`config.mk`:
```
export PLATFORM = ihp-sg13g2
export DESIGN_NAME = truth_table_sweeper
export DESIGN_NICKNAME = d
export VERILOG_FILES = /design/src/rtl/truth_table_sweeper_pkg.sv /design/src/rtl/truth_table_sweeper_settle_timer.sv /design/src/rtl/truth_table_sweeper.sv
export SDC_FILE = /design/constraint.sdc
export NUM_CORES = 1
export LEC_CHECK = 0
export BUFFER_PORTS_ARGS = -buffer_cell sg13g2_buf_4
export CAP_MARGIN = 0
export CORE_ASPECT_RATIO = 1.5
export CORE_MARGIN = 20
export CORE_UTILIZATION = 61
export DETAILED_ROUTE_END_ITERATION = 16
export GPL_TIMING_DRIVEN = 0
export PLACE_DENSITY = 0.9
export SETUP_SLACK_MARGIN = 0.05
export SYNTH_ARGS = -nofsm -noshare
export SYNTH_HDL_FRONTEND = slang
export SYNTH_SLANG_ARGS = --single-unit
```
`constraint.sdc`:
```
create_clock -name clk -period 3.35 [get_ports clk]
set_clock_uncertainty 0.1 [all_clocks]
set_input_delay 0.335 -clock clk [delete_from_list [all_inputs] [get_ports clk]]
set_output_delay 0.335 -clock clk [all_outputs]
set_load 0.005 [all_outputs]
```
`src/rtl/truth_table_sweeper_pkg.sv`:
```
// Shared types and defaults for the truth-table sweeper.
package truth_table_sweeper_pkg;

  localparam int unsigned DefNIn   = 5;
  localparam int unsigned DefSettle = 2;

  // Sweep controller states
  typedef enum logic [1:0] {
    StIdle  = 2'd0,
    StDrive = 2'd1,
    StDone  = 2'd2
  } state_e;

  // Width of the settle counter; at least one bit even when SETTLE == 1
  function automatic int unsigned cnt_width(input int unsigned settle);
    return (settle > 1) ? $clog2(settle) : 1;
  endfunction

endpackage

```
`src/rtl/truth_table_sweeper_settle_timer.sv`:
```
// Settle timer: counts 0..SETTLE-1 while enabled and flags the last cycle of each hold.
module settle_timer
  import truth_table_sweeper_pkg::*;
#(
  parameter int unsigned SETTLE = DefSettle
) (
  input  logic clk,
  input  logic rst_n,
  input  logic clear,
  input  logic enable,
  output logic last
);

  localparam int unsigned CW = cnt_width(SETTLE);
  localparam logic [CW-1:0] LastVal = CW'(SETTLE - 1);

  logic [CW-1:0] cnt_q;

  assign last = (cnt_q == LastVal);

  // Counter wraps to 0 after the last cycle so consecutive vectors need no explicit clear
  always_ff @(posedge clk or negedge rst_n) begin
    if (!rst_n) begin
      cnt_q <= '0;
    end else if (clear) begin
      cnt_q <= '0;
    end else if (enable) begin
      cnt_q <= last ? '0 : cnt_q + 1'b1;
    end
  end

endmodule

```
`src/rtl/truth_table_sweeper.sv`:
```
// Truth-table sweeper: drives every input vector of a combinational block, holds each one
// for SETTLE cycles, and captures the block's output into a truth table and a ones-count.
module truth_table_sweeper
  import truth_table_sweeper_pkg::*;
#(
  parameter int unsigned N_IN   = DefNIn,
  parameter int unsigned SETTLE = DefSettle
) (
  input  logic                 clk,
  input  logic                 rst_n,
  input  logic                 start,
  input  logic                 abort,
  input  logic                 z_in,
  output logic [N_IN-1:0]      vec,
  output logic                 busy,
  output logic                 done,
  output logic [2**N_IN-1:0]   table_out,
  output logic [N_IN:0]        ones_cnt
);

  localparam logic [N_IN-1:0] LastIdx = '1;

  state_e          state_q;
  logic [N_IN-1:0] idx_q;
  logic            timer_clear;
  logic            timer_en;
  logic            settle_last;

  // Timer idles at 0 outside DRIVE, so it is already cleared when a sweep is accepted
  assign timer_clear = (state_q != StDrive) | abort;
  assign timer_en    = (state_q == StDrive);

  settle_timer #(
    .SETTLE (SETTLE)
  ) u_settle_timer (
    .clk    (clk),
    .rst_n  (rst_n),
    .clear  (timer_clear),
    .enable (timer_en),
    .last   (settle_last)
  );

  // Sweep FSM with registered outputs; abort takes priority over everything but reset
  always_ff @(posedge clk or negedge rst_n) begin
    if (!rst_n) begin
      state_q   <= StIdle;
      idx_q     <= '0;
      vec       <= '0;
      busy      <= 1'b0;
      done      <= 1'b0;
      table_out <= '0;
      ones_cnt  <= '0;
    end else if (abort) begin
      // Any sample strobed this cycle is dropped; captured bits are kept
      state_q <= StIdle;
      idx_q   <= '0;
      vec     <= '0;
      busy    <= 1'b0;
      done    <= 1'b0;
    end else begin
      case (state_q)
        StIdle: begin
          done <= 1'b0;
          if (start) begin
            table_out <= '0;
            ones_cnt  <= '0;
            idx_q     <= '0;
            vec       <= '0;
            busy      <= 1'b1;
            state_q   <= StDrive;
          end
        end
        StDrive: begin
          if (settle_last) begin
            table_out[idx_q] <= z_in;
            ones_cnt         <= ones_cnt + (N_IN + 1)'(z_in);
            if (idx_q == LastIdx) begin
              state_q <= StDone;
              done    <= 1'b1;
              busy    <= 1'b0;
              vec     <= '0;
            end else begin
              idx_q <= idx_q + 1'b1;
              vec   <= vec + 1'b1;
            end
          end
        end
        StDone: begin
          done    <= 1'b0;
          idx_q   <= '0;
          state_q <= StIdle;
        end
        default: begin
          state_q <= StIdle;
        end
      endcase
    end
  end

endmodule

```
**Word level (Yosys, flattened, before mapping)**

Cells that the tools add are included.

- Reduce and logical (&&, ||, !) cells: 14
- Multiplexer cells: 35
- Bitwise logic cells: 2
- Add/sub/neg operators: 4
- Order comparisons: 2
- Eq/ne operators: 10

Operators by type and width:

| cell | number |
|---|---|
| $mux 32 | 2 |
| $pmux 32 s2 | 1 |
| $mux 5 | 7 |
| $bwmux 32 | 1 |
| $pmux 5 s3 | 1 |
| $mux 6 | 2 |
| $pmux 6 s2 | 1 |
| $reduce_and 4->1 | 3 |
| $mux 1 | 11 |
| $add 5x1->5 const B | 2 |
| $pmux 5 s2 | 1 |
| $reduce_and 3->1 | 3 |
| $mux 2 | 4 |
| $add 6x1->6 | 1 |
| $lt 5x6->1 const B | 1 |
| $ne 3x2->1 const B | 2 |
| $ne 3x3->1 const B | 2 |
| $reduce_bool 3->1 | 2 |
| $demux 1 s5 | 1 |
| $eq 5x5->1 const B | 1 |
| $ge 5x1->1 const B | 1 |
| $ne 2x1->1 const B | 2 |
| $pmux 1 s2 | 2 |
| $pmux 2 s2 | 1 |
| 11 further kinds | 12 |

- Input bits: 5
- Output and inout port bits: 45
- Logic and storage cells: 75
- Register bits after elaboration: 53

**Logic depth before layout (Yosys ltp)**

Gate-level depths: netlist of the first run.

- Depth after elaboration: 7
- Depth in mapped cells: 6
- Mapped depth without buffers: 4

**Hierarchy**

Synthesis of the first run repeated with hierarchy kept, for this count alone.

- Cell total of the unflattened synthesis: 299
- Area total of the unflattened synthesis: 5132.8 um2

By module, submodules not included:

| module | sequential area each (um2) | area an instance (um2) | instances | cells an instance |
|---|---|---|---|---|
| truth_table_sweeper | 2547.4 | 5062.0 | 1 | 296 |
| settle_timer | 49.0 | 70.8 | 1 | 3 |

**Least setup slack after synthesis of the first run**

OpenSTA, ideal clock, no wires.

- Path kind: input-to-reg
- Start: in start
- End: reg table_out[13]
- Library setup time: 0.122 ns
- Buffers on the path: 2
- Arrival time: 0.972 ns
- Setup slack: 2.156 ns
- Data required time: 3.128 ns
- Stages on the path: 6
- Cells stage by stage: mux2_2 nand3_1 buf_4 buf_8 nor3_1 mux2_1

- Longest elaborated chain between the ends: 2

Ends and longest elaborated chain:

| what | RTL line | source |
|---|---|---|
| start: declaration | truth_table_sweeper.sv:11 | `input logic start,` |
| $ne 2x2->1 (no source line) | -- |  |
| $reduce_and 4->1 (no source line) | -- |  |
| end signal: indexed assignment | truth_table_sweeper.sv:75 | `table_out[idx_q] <= z_in;` |
| end: declaration | truth_table_sweeper.sv:17 | `output logic [2**N_IN-1:0] table_out,` |

No other way between the ends.
A chain may end at the register's enable or synchronous reset.

**Final worst setup path of the first run**

- Start: reg state_q[0]
- End: reg table_out[20]

- Longest elaborated chain between the ends: 3
- Elaborated cells between the ends (all ways): 7
- Classes of those cells: 3 x eq/ne; 1 x mux; 3 x reduce/logical

Ends and longest elaborated chain:

| what | RTL line | source |
|---|---|---|
| start: declaration | truth_table_sweeper.sv:23 | `state_e state_q;` |
| start signal: assignment | truth_table_sweeper.sv:46 | `state_q <= StIdle;` |
| start signal: assignment | truth_table_sweeper.sv:55 | `state_q <= StIdle;` |
| start signal: assignment | truth_table_sweeper.sv:70 | `state_q <= StDrive;` |
| $eq 2x1->1 / $logic_not 2->1 (equally long branches) | truth_table_sweeper.sv:61 | `case (state_q)` |
| $ne 2x1->1 (no source line) (tied with other cells) | -- |  |
| $reduce_and 4->1 (no source line) | -- |  |

Parallel ways exist; a longest one is shown, timed or not.

==> run_results.csv, run 1 <==
group,metric,value,unit
outcome,outcome,"completed",
sta,slew_violations,0,
global_routing,first_global_vias,2385,
route,drt-pass1-iter-count,4,
critical_path,end_kind,"register",
synthesis,synthFlopType,"dfrbpq_1",
placed_design,dpl.cell_count,368,
power_and_ir_drop,fin_total_pwr,1.211,mW
global_routing,metal2_usage,0.2256,
critical_path,worstPathMaxFanout,8,
power_and_ir_drop,power_leakage,153.2,nW
floorplanning,start_util,0.6493,
sta,worst_pin_slew,0.2952,ns
critical_path,startpoint_type,"register",
sta,drv_fanout,0,
clock_tree,cts_tree,"built",
placed_design,place_area,5998,um^2
critical_path,timing.rr.end,"table_out[20]",
sta,slew_headroom,0.8823,
synthesis,synth.area.mux_share,0.08198,
synthesis,synthesis.area,5113,um^2
clock_tree,clock_sinks,53,
clock_tree,cts-resized-gates,0,
floorplanning,std_cell_rows,28,
layout,area_growth,20.19,%
floorplanning,ios,50,
critical_path,worst-r2r-cell-count,6,
global_routing,metal3_usage,0.1118,
floorplanning,die_h,152.1,um
synthesis,synth_xor_area_frac,0.01703,
clock_tree,clock-root-buffer,"buf_4",
placed_design,gp_congestion,0.4951,
flow_run,cap_violations,0,
placed_design,portBuffers,49,
clock_tree,cts_setup_buffers,0,
critical_path,worstReg2RegStart,"state_q[0]",
clock_tree,cts_hold_repair.buffers,0,
power_and_ir_drop,pwr_density_cell,197.0,nW/um^2
power_and_ir_drop,peakVddDrop,0.001761,V
global_routing,antenna_found_initial,0,
floorplanning,die_w,114.8,um
sta,period_needed,1.450,ns
layout,multi_input_area,2183,um^2
clock_tree,clk_latency,0.24,ns
layout,layout-drive-gt1-share,0.2105,
critical_path,regToRegSetupSlack,1.90,ns
sta,fmax,0.6895,GHz
synthesis,synth_top_area_frac,0.5078,
route,avgRoutedWirePerCell,26.08,um
synthesis,synth_comb_area_leader,"simple AND/OR/NAND/NOR gates",
placed_design,hpwl,7.969,mm
route,drt_iter0_markers,156,
global_routing,grt_use_metal4,0.003423,
global_routing,groute.usage.overall,0.08251,
synthesis,netlist_top_cells_count,"dfrbpq_1, and2_1, mux2_1",
synthesis,yosysMostFrequentCell,"dfrbpq_1",
synthesis,synthCells,295,
sta,fin_setup_tns,0,ns
floorplanning,coreArea,7875,um^2
route,vias,2380,
floorplanning,taps,0,
layout,fin_cells,380,
layout,num-nets-final,384,
clock_tree,clockBufferDepth,2,
synthesis,synth-compound-area-share,0.09259,
synthesis,synthTopCellsByArea,"dfrbpq_1, mux2_1, and2_1, o21ai_1, nand2_1",
global_routing,grt_pass1_wl,15.86,mm
sta,hold-worst-slack,0.1692,ns
clock_tree,cts-buffers-inserted,9,
layout,regArea,2596,um^2
global_routing,grt_max_degree,9,
sta,setup_violations,0,
layout,stdcell_area,6145,um^2
min_path,hold_class,"in -> reg",
synthesis,yosys_warnings,1,
synthesis,ys_types,31,
route,vias_per_cell,6.263,
min_path,min_delay_path_depth,2,
route,drtAntennaViolNets,0,
route,drt_wl_total,9.911,mm
synthesis,syn_nets,300,
layout,nFillCells,319,
clock_tree,clk_pin_slew,0.05,ns
sta,rsz0062_at_grt,"no",
route,drc_errors,0,
layout,antennaDiodeCount,0,
min_path,min_to,"u_settle_timer.last",
sta,hold_violations,0,
synthesis,ys_ff_latch,53,
sta,finalCritPeriodShare,0.4329,
global_routing,grt-ovfl-total,0,
synthesis,yosys.area.top_type,"dfrbpq_1",
min_path,hp-start,"abort",
floorplanning,dieArea,17460,um^2
critical_path,cp.arrival,1.47,ns
critical_path,crit_required,3.37,ns
synthesis,synthSimpleGateAreaFrac,0.2353,
synthesis,avgSynthCellArea,17.33,um^2
clock_tree,h-tree-depth,3,
synthesis,yosysSeqAreaShare,0.5078,
global_routing,grt.busiest_layer,"Metal2",
critical_path,crit_type,"reg -> reg",
[power breakdown]
part / switching (mW) / total [mW] / internal, mW
logic: 0.0528 / 0.0953 / 0.0424
registers: 0.00995 / 0.883 / 0.873
clock network: 0.131 / 0.233 / 0.102
[worst max-delay path: stages (launching register included)]
cell	delay, ns
dfrbpq_1	0.23
mux2_2	0.18
buf_8	0.08
buf_1	0.16
nand4_1	0.27
nor2_1	0.14
mux2_1	0.18
[placed cells by master (no fill, tap or decap), types with 13 or more instances in the layout]
cell / n
nor3_1: 13
mux2_1: 22
buf_1: 31
dfrbpq_1: 53
a21oi_1: 14
inv_1: 18
buf_4: 60
nand2_1: 19
nor2_1: 17
o21ai_1: 21
and2_1: 31
[registers in the layout, indices dropped and copies added, names as in the netlist]
register / flops
table_out: 32
idx_q: 5
done: 1
vec: 5
ones_cnt: 6
busy: 1
state_q: 2
u_settle_timer.last: 1
[through the flow]
| stage | setup slack (ns) | util |
|---|---|---|
| 2_1_floorplan | 2.156 | - |
| 3_3_place_gp | 2.004 | 0.7396 |
| 3_5_place_dp | 1.774 | 0.7618 |
| 4_1_cts | 1.886 | 0.7804 |
| 5_1_grt | 1.802 | 0.7804 |
| 6_report | 1.900 | 0.7804 |
[worst max-delay path by stage]
stage,cells past startpoint,endpoint,startpoint
floorplan,6,table_out[13],start
global placement,6,table_out[16],start
detailed placement,7,table_out[20],start
CTS,6,table_out[20],state_q[0]
global route,6,table_out[16],state_q[0]
finish,6,table_out[20],state_q[0]
[layer usage]
metal / wire (um) / vias to the layer above
Metal1: - / 1218
Metal2: 5609 / 1082
Metal3: 3768 / 78
Metal4: 528 / 2
Metal5: 5 / -
[layout make-up]
class,instances,area share
Clock buffer,9,0.02126
Inverter,15,0.01329
Sequential cell,53,0.4225
Buffer,20,0.04104
Clock inverter,3,0.002657
Timing Repair Buffer,73,0.1441
Multi-Input combinational cell,207,0.3552
[logic make-up (layout without fill, tap and decap cells)]
logic type	Yosys count	after routing
compound gates	48	48
xor+xnor	6	6
buf+inv	35	120
flops	53	53
mux	23	23
simple gates	130	130
No activity file was read; power rests on OpenSTA's default activity.
==> inputs of run 2 (changes only) <==
Settings changed: ABC_AREA set to 1, CORE_UTILIZATION 61 to 56, PLACE_DENSITY 0.9 to 0.84.
Clock period 3.35 ns to 1.5 ns, I/O delays scaled along.
==> run_results.csv, run 2 <==
group,metric,value,unit
floorplanning,die_h,154.4,um
sta,rsz0062_at_grt,"no",
power_and_ir_drop,pwr_density_cell,549.3,nW/um^2
clock_tree,h-tree-depth,3,
route,drc_errors,0,
clock_tree,clockBufferDepth,2,
global_routing,antenna_found_initial,0,
clock_tree,clock_sinks,53,
critical_path,cp.arrival,1.33,ns
clock_tree,cts_setup_buffers,0,
floorplanning,ios,50,
layout,layout_commonest_cell,"buf_4",
floorplanning,taps,0,
placed_design,hpwl,7.700,mm
critical_path,cpMaxStageDelayCell,"dfrbpq_1",
critical_path,slowest_delay,0.25,ns
layout,largest_register_ffs,32,
global_routing,first_global_vias,2345,
sta,fin_setup_tns,0,ns
synthesis,synthCells,321,
synthesis,yosysSeqAreaShare,0.5316,
route,drtAntennaViolNets,0,
critical_path,critPathBufInv,2,
clock_tree,cts_tree,"built",
floorplanning,std_cell_rows,29,
synthesis,synthFlopType,"dfrbpq_1",
critical_path,startpoint_type,"register",
sta,drv_fanout,0,
sta,finalCritPeriodShare,0.8853,
route,dr_wl_metal3,3.826,mm
synthesis,yosysMostFrequentCell,"dfrbpq_1",
sta,slew_headroom,0.8995,
placed_design,preCtsSetupSlack,0.1310,ns
layout,regArea,2596,um^2
sta,hold-worst-slack,0.04299,ns
sta,worst_pin_slew,0.2519,ns
floorplanning,die_w,116.3,um
critical_path,worstPathMaxFanout,8,
layout,num-nets-final,405,
floorplanning,start_util,0.5875,
clock_tree,cts-buffers-inserted,9,
synthesis,synthTopCellsByArea,"dfrbpq_1, a21oi_1, nand2_1, o21ai_1, nor2_1",
synthesis,yosys_warnings,1,
global_routing,grt_pass1_wl,15.58,mm
layout,layout-drive-gt1-share,0.2544,
sta,fmax,0.7530,GHz
power_and_ir_drop,peakVddDrop,0.004341,V
sta,slew_violations,0,
layout,fin_cells,401,
layout,multi_input_area,1985,um^2
sta,fin_ws,0.1720,ns
critical_path,path_delay_family,"compound AO/OA/AOI/OAI gates",
synthesis,ys_ff_latch,53,
synthesis,avgSynthCellArea,15.22,um^2
floorplanning,dieArea,17950,um^2
layout,antennaDiodeCount,0,
layout,top_regs,"table_out x32, ones_cnt x6",
synthesis,synth_top_area_frac,0.5316,
floorplanning,coreArea,8314,um^2
critical_path,crit_type,"reg -> reg",
route,drt_wl_total,9.807,mm
placed_design,gp_congestion,0.5209,
layout,area_growth,20.47,%
synthesis,synthesis.area,4884,um^2
layout,nFillCells,418,
route,avgRoutedWirePerCell,24.46,um
global_routing,groute.usage.overall,0.07931,
synthesis,syn_nets,326,
power_and_ir_drop,power_leakage,181.4,nW
critical_path,crit_required,1.50,ns
route,drt_iter0_markers,132,
route,dr_wl_metal4,368,um
global_routing,grt-ovfl-total,0,
route,wl_metal2,5.612,mm
route,vias_per_cell,6.077,
synthesis,ys_types,25,
placed_design,dpl.cell_count,389,
route,vias,2437,
critical_path,end_kind,"register",
synthesis,netlist_top_cells_count,"dfrbpq_1, a21oi_1, nand2_1",
flow_run,cap_violations,0,
clock_tree,clk_pin_slew,0.05,ns
layout,regMostFlops,"table_out",
placed_design,portBuffers,49,
min_path,hold_class,"in -> reg",
sta,hold_violations,0,
sta,period_needed,1.328,ns
clock_tree,cts_hold_repair.buffers,0,
sta,setup_violations,0,
outcome,outcome,"completed",
route,drt-pass1-iter-count,4,
clock_tree,clk_latency,0.23,ns
clock_tree,clock-root-buffer,"buf_4",
layout,final_cell_mix,"buf_4, dfrbpq_1, a21oi_1",
global_routing,grt_max_degree,9,
critical_path,path_cells,"nand2_2 > a21oi_2 > buf_8 > buf_1 > a21oi_1 > nor3_1",
synthesis,yosys.area.top_type,"dfrbpq_1",
==> run 2: changes by cell type after synthesis, sizes merged, moves of 7 or more <==
| cell | previous run | this run |
|---|---|---|
| nand2 | 20 | 59 |
| a21oi | 14 | 49 |
| and2 | 31 | 3 |
| nor2 | 18 | 46 |
| mux2 | 23 | 0 |
| inv | 15 | 35 |
| buf | 20 | 9 |
| o21ai | 21 | 31 |
| a21o | 8 | 0 |
| nand4 | 9 | 2 |
==> run 2: per-layer routing <==
| metal | up-vias | part of all wire | GRT usage |
|---|---|---|---|
| Metal5 | - | 0 | 0 |
| Metal4 | 0 | 0.038 | 0 |
| Metal2 | 1120 | 0.57 | 0.2274 |
| Metal1 | 1253 | - | - |
| Metal3 | 64 | 0.39 | 0.1066 |
==> run 2: worst paths after layout <==
check                            from            end  slack [ns]  cells past startpoint
hold reg to reg                  done           done        0.19                      2
min in group asynchronous       rst_n   table_out[9]        0.17                      2
setup / recovery           state_q[0]    ones_cnt[0]        0.17                      6
max in group asynchronous       rst_n  table_out[17]        0.56                      4
hold / removal                   z_in    ones_cnt[0]        0.04                      3
setup reg to reg           state_q[0]    ones_cnt[0]        0.17                      6
==> run 2: power by group <==
group          internal [mW]  switching [mW]
sequential              2.08          0.0790
clock                  0.227           0.300
combinational          0.231           0.310
total                   2.54           0.689
==> run 2: final cells by class <==
class,instances,share of cell area
timing repair buffer,68,0.1449
inverter,35,0.03423
clock inverter,3,0.002775
sequential,53,0.4413
clock buffer,9,0.02220
buffer,9,0.01727
multi-input combinational,224,0.3373
==> run 2: what timing repair did <==
action                                  CTS  global route
resized for setup                         0             2
endpoints found under the setup margin    0             4
endpoints found under the hold margin     0             0
==> run 2: cells by family after synthesis <==
logic type	Yosys count	synth area share
AND/OR/NAND/NOR	140	0.2455
buffers and inverters	44	0.06204
flip-flops	53	0.5316
AO/OA/AOI/OAI	81	0.1519
XOR/XNOR	3	0.008915
==> run 2: worst min-delay path, cell delays in order <==
cell and delay (ns):
buf_4 0.06, a21oi_1 0.09, nor3_1 0.04
==> run 2: per-stage QoR <==
step / power, mW / util / area (um^2)
final: 3.232 / 0.7078 / 5884
after global routing: 3.369 / 0.7078 / 5884
after CTS: 3.255 / 0.7073 / 5880
after detailed placement: 2.732 / 0.6897 / 5734
after global placement: 2.681 / 0.6731 / 5596
after floorplan: 2.445 / - / 4884
==> inputs of run 3 (changes only) <==
Settings changed: CORE_ASPECT_RATIO 1.5 to 1.2.
==> run_results.csv, run 3 (same netlist as run 2, synthesis figures left out) <==
group,metric,value,unit
outcome,outcome,"completed",
clock_tree,clk_pin_slew,0.05,ns
sta,period_needed,1.352,ns
route,drt-pass1-iter-count,5,
floorplanning,coreArea,8350,um^2
power_and_ir_drop,swShare,0.2098,
sta,slew_violations,0,
route,vias,2416,
floorplanning,ios,50,
floorplanning,std_cell_rows,26,
layout,area_growth,20.43,%
layout,fin_cells,401,
route,drtAntennaViolNets,0,
min_path,hold_class,"in -> reg",
power_and_ir_drop,switching_power,0.6750,mW
critical_path,cpMaxStageDelayCell,"dfrbpq_1",
global_routing,grt_max_degree,9,
route,drt_wl_total,9.343,mm
route,drt_iter0_markers,172,
placed_design,hpwl,7.411,mm
floorplanning,die_h,142.3,um
critical_path,end_kind,"register",
critical_path,worstReg2RegStart,"state_q[0]",
sta,fin_setup_tns,0,ns
sta,fmax,0.7395,GHz
clock_tree,clockBufferDepth,2,
global_routing,antenna_found_initial,0,
clock_tree,h-tree-depth,3,
route,drc_errors,0,
route,vias_per_cell,6.025,
sta,fin_ws,0.1478,ns
placed_design,dpl.cell_count,389,
layout,layout-drive-gt1-share,0.2519,
layout,layout_commonest_cell,"buf_4",
min_path,hp-start,"z_in",
power_and_ir_drop,seq_power_share,0.670,
power_and_ir_drop,pwr_density_cell,546.9,nW/um^2
global_routing,grt-ovfl-total,0,
critical_path,critPathMostFrequentCell,"nand2_2",
layout,regMostFlops,"table_out",
global_routing,first_global_vias,2361,
power_and_ir_drop,peakVddDrop,0.004760,V
critical_path,crit_start,"state_q[0]",
placed_design,gp_congestion,0.4897,
sta,finalCritPeriodShare,0.9015,
power_and_ir_drop,intPower,2.542,mW
flow_run,cap_violations,0,
placed_design,portBuffers,49,
placed_design,preCtsSetupSlack,0.1590,ns
sta,drv_fanout,0,
clock_tree,cts-buffers-inserted,9,
power_and_ir_drop,pwr-share-comb,0.166,
layout,stdcell_area,5882,um^2
sta,rsz0062_at_grt,"no",
floorplanning,start_util,0.5850,
clock_tree,clock-root-buffer,"buf_4",
floorplanning,die_w,125.3,um
sta,setup_violations,0,
layout,top_regs,"table_out x32, ones_cnt x6",
critical_path,slowest_delay,0.24,ns
layout,antennaDiodeCount,0,
clock_tree,cts_tree,"built",
route,dr_wl_metal3,3.731,mm
route,dr_wl_metal4,362,um
clock_tree,cts_setup_buffers,0,
floorplanning,dieArea,17820,um^2
layout,largest_register_ffs,32,
critical_path,path_delay_family,"simple AND/OR/NAND/NOR gates",
layout,final_cell_mix,"buf_4, dfrbpq_1, a21oi_1",
critical_path,crit_type,"reg -> reg",
critical_path,startpoint_type,"register",
global_routing,grt_pass1_wl,14.59,mm
clock_tree,clk_latency,0.23,ns
power_and_ir_drop,clkPwrFrac,0.163,
sta,worst_pin_slew,0.2755,ns
critical_path,worstPathMaxFanout,8,
critical_path,path_cells,"nand2_2 > nand2_2 > nand2_2 > buf_4 > buf_1 > nor3_2 > a21oi_1 > a21oi_1",
clock_tree,clock_sinks,53,
floorplanning,taps,0,
critical_path,crit_required,1.50,ns
sta,slew_headroom,0.8901,
layout,num-nets-final,405,
placed_design,place_area,5734,um^2
power_and_ir_drop,power_leakage,190.0,nW
route,avgRoutedWirePerCell,23.30,um
sta,hold_violations,0,
global_routing,groute.usage.overall,0.07380,
critical_path,cp.arrival,1.36,ns
route,wl_metal2,5.240,mm
critical_path,regToRegSetupSlack,0.15,ns
critical_path,critPathBufInv,2,
==> run 3: cell types whose count changed in the layout (fill, tap and decap cells not counted) <==
cell,previous run,this run
buf_1,20,21
buf_2,5,4
==> run 3: power by group through the flow <==
stage	Sequential, mW	Clock [mW]	Combinational (mW)
2_1_floorplan	2.17	0	0.273
3_3_place_gp	2.18	0	0.499
3_5_place_dp	2.18	0	0.536
4_1_cts	2.16	0.545	0.539
5_1_grt	2.16	0.593	0.589
6_report	2.16	0.526	0.535
==> run 3: timing repair <==
item                                    CTS  global route
resized for setup                         0             1
hold buffers                              0             0
endpoints found under the setup margin    0             1
==> run 3: worst paths after layout <==
kind	to	cells past startpoint
setup / recovery	table_out[20]	8
hold / removal	ones_cnt[0]	3
max in group asynchronous	table_out[27]	3
setup reg to reg	table_out[20]	8
min in group asynchronous	table_out[30]	2
hold reg to reg	done	2
==> run 3: area by class of cell <==
| class | count | area [um^2] |
|---|---|---|
| plain buffers | 9 | 101.6 |
| clock buffers | 9 | 130.6 |
| clock inverters | 3 | 16.33 |
| fillers | 400 | 2468 |
| inverters | 35 | 201.4 |
| multi-input cells | 224 | 1985 |
| flip-flops and latches | 53 | 2596 |
| repair buffers | 68 | 851.0 |
==> run 3: per-layer routing <==
metal   share of wire  track usage  up-vias
Metal4          0.039     0.002436        2
Metal5        0.00086            0        -
Metal1              -            -     1249
Metal3           0.40       0.1014       76
Metal2           0.56       0.2066     1089
==> run 3: metrics by stage <==
step,util,hold WS (ns),power [mW]
5_1_grt,0.7045,0.006346,3.345
3_5_place_dp,0.6867,0.1850,2.721
4_1_cts,0.7043,0.01204,3.240
3_3_place_gp,0.6701,0.1801,2.681
6_report,0.7045,0.02860,3.217
2_1_floorplan,-,0.1470,2.445
==> run 3: worst reg2reg max path, delay by kind of cell, from the launching register on <==
kind / cells / stage delay (ns)
AOI/OAI and AO/OA: 2 / 0.14
DFF: 1 / 0.24
and+or+nand+nor: 4 / 0.44
buffers and inverters: 2 / 0.30
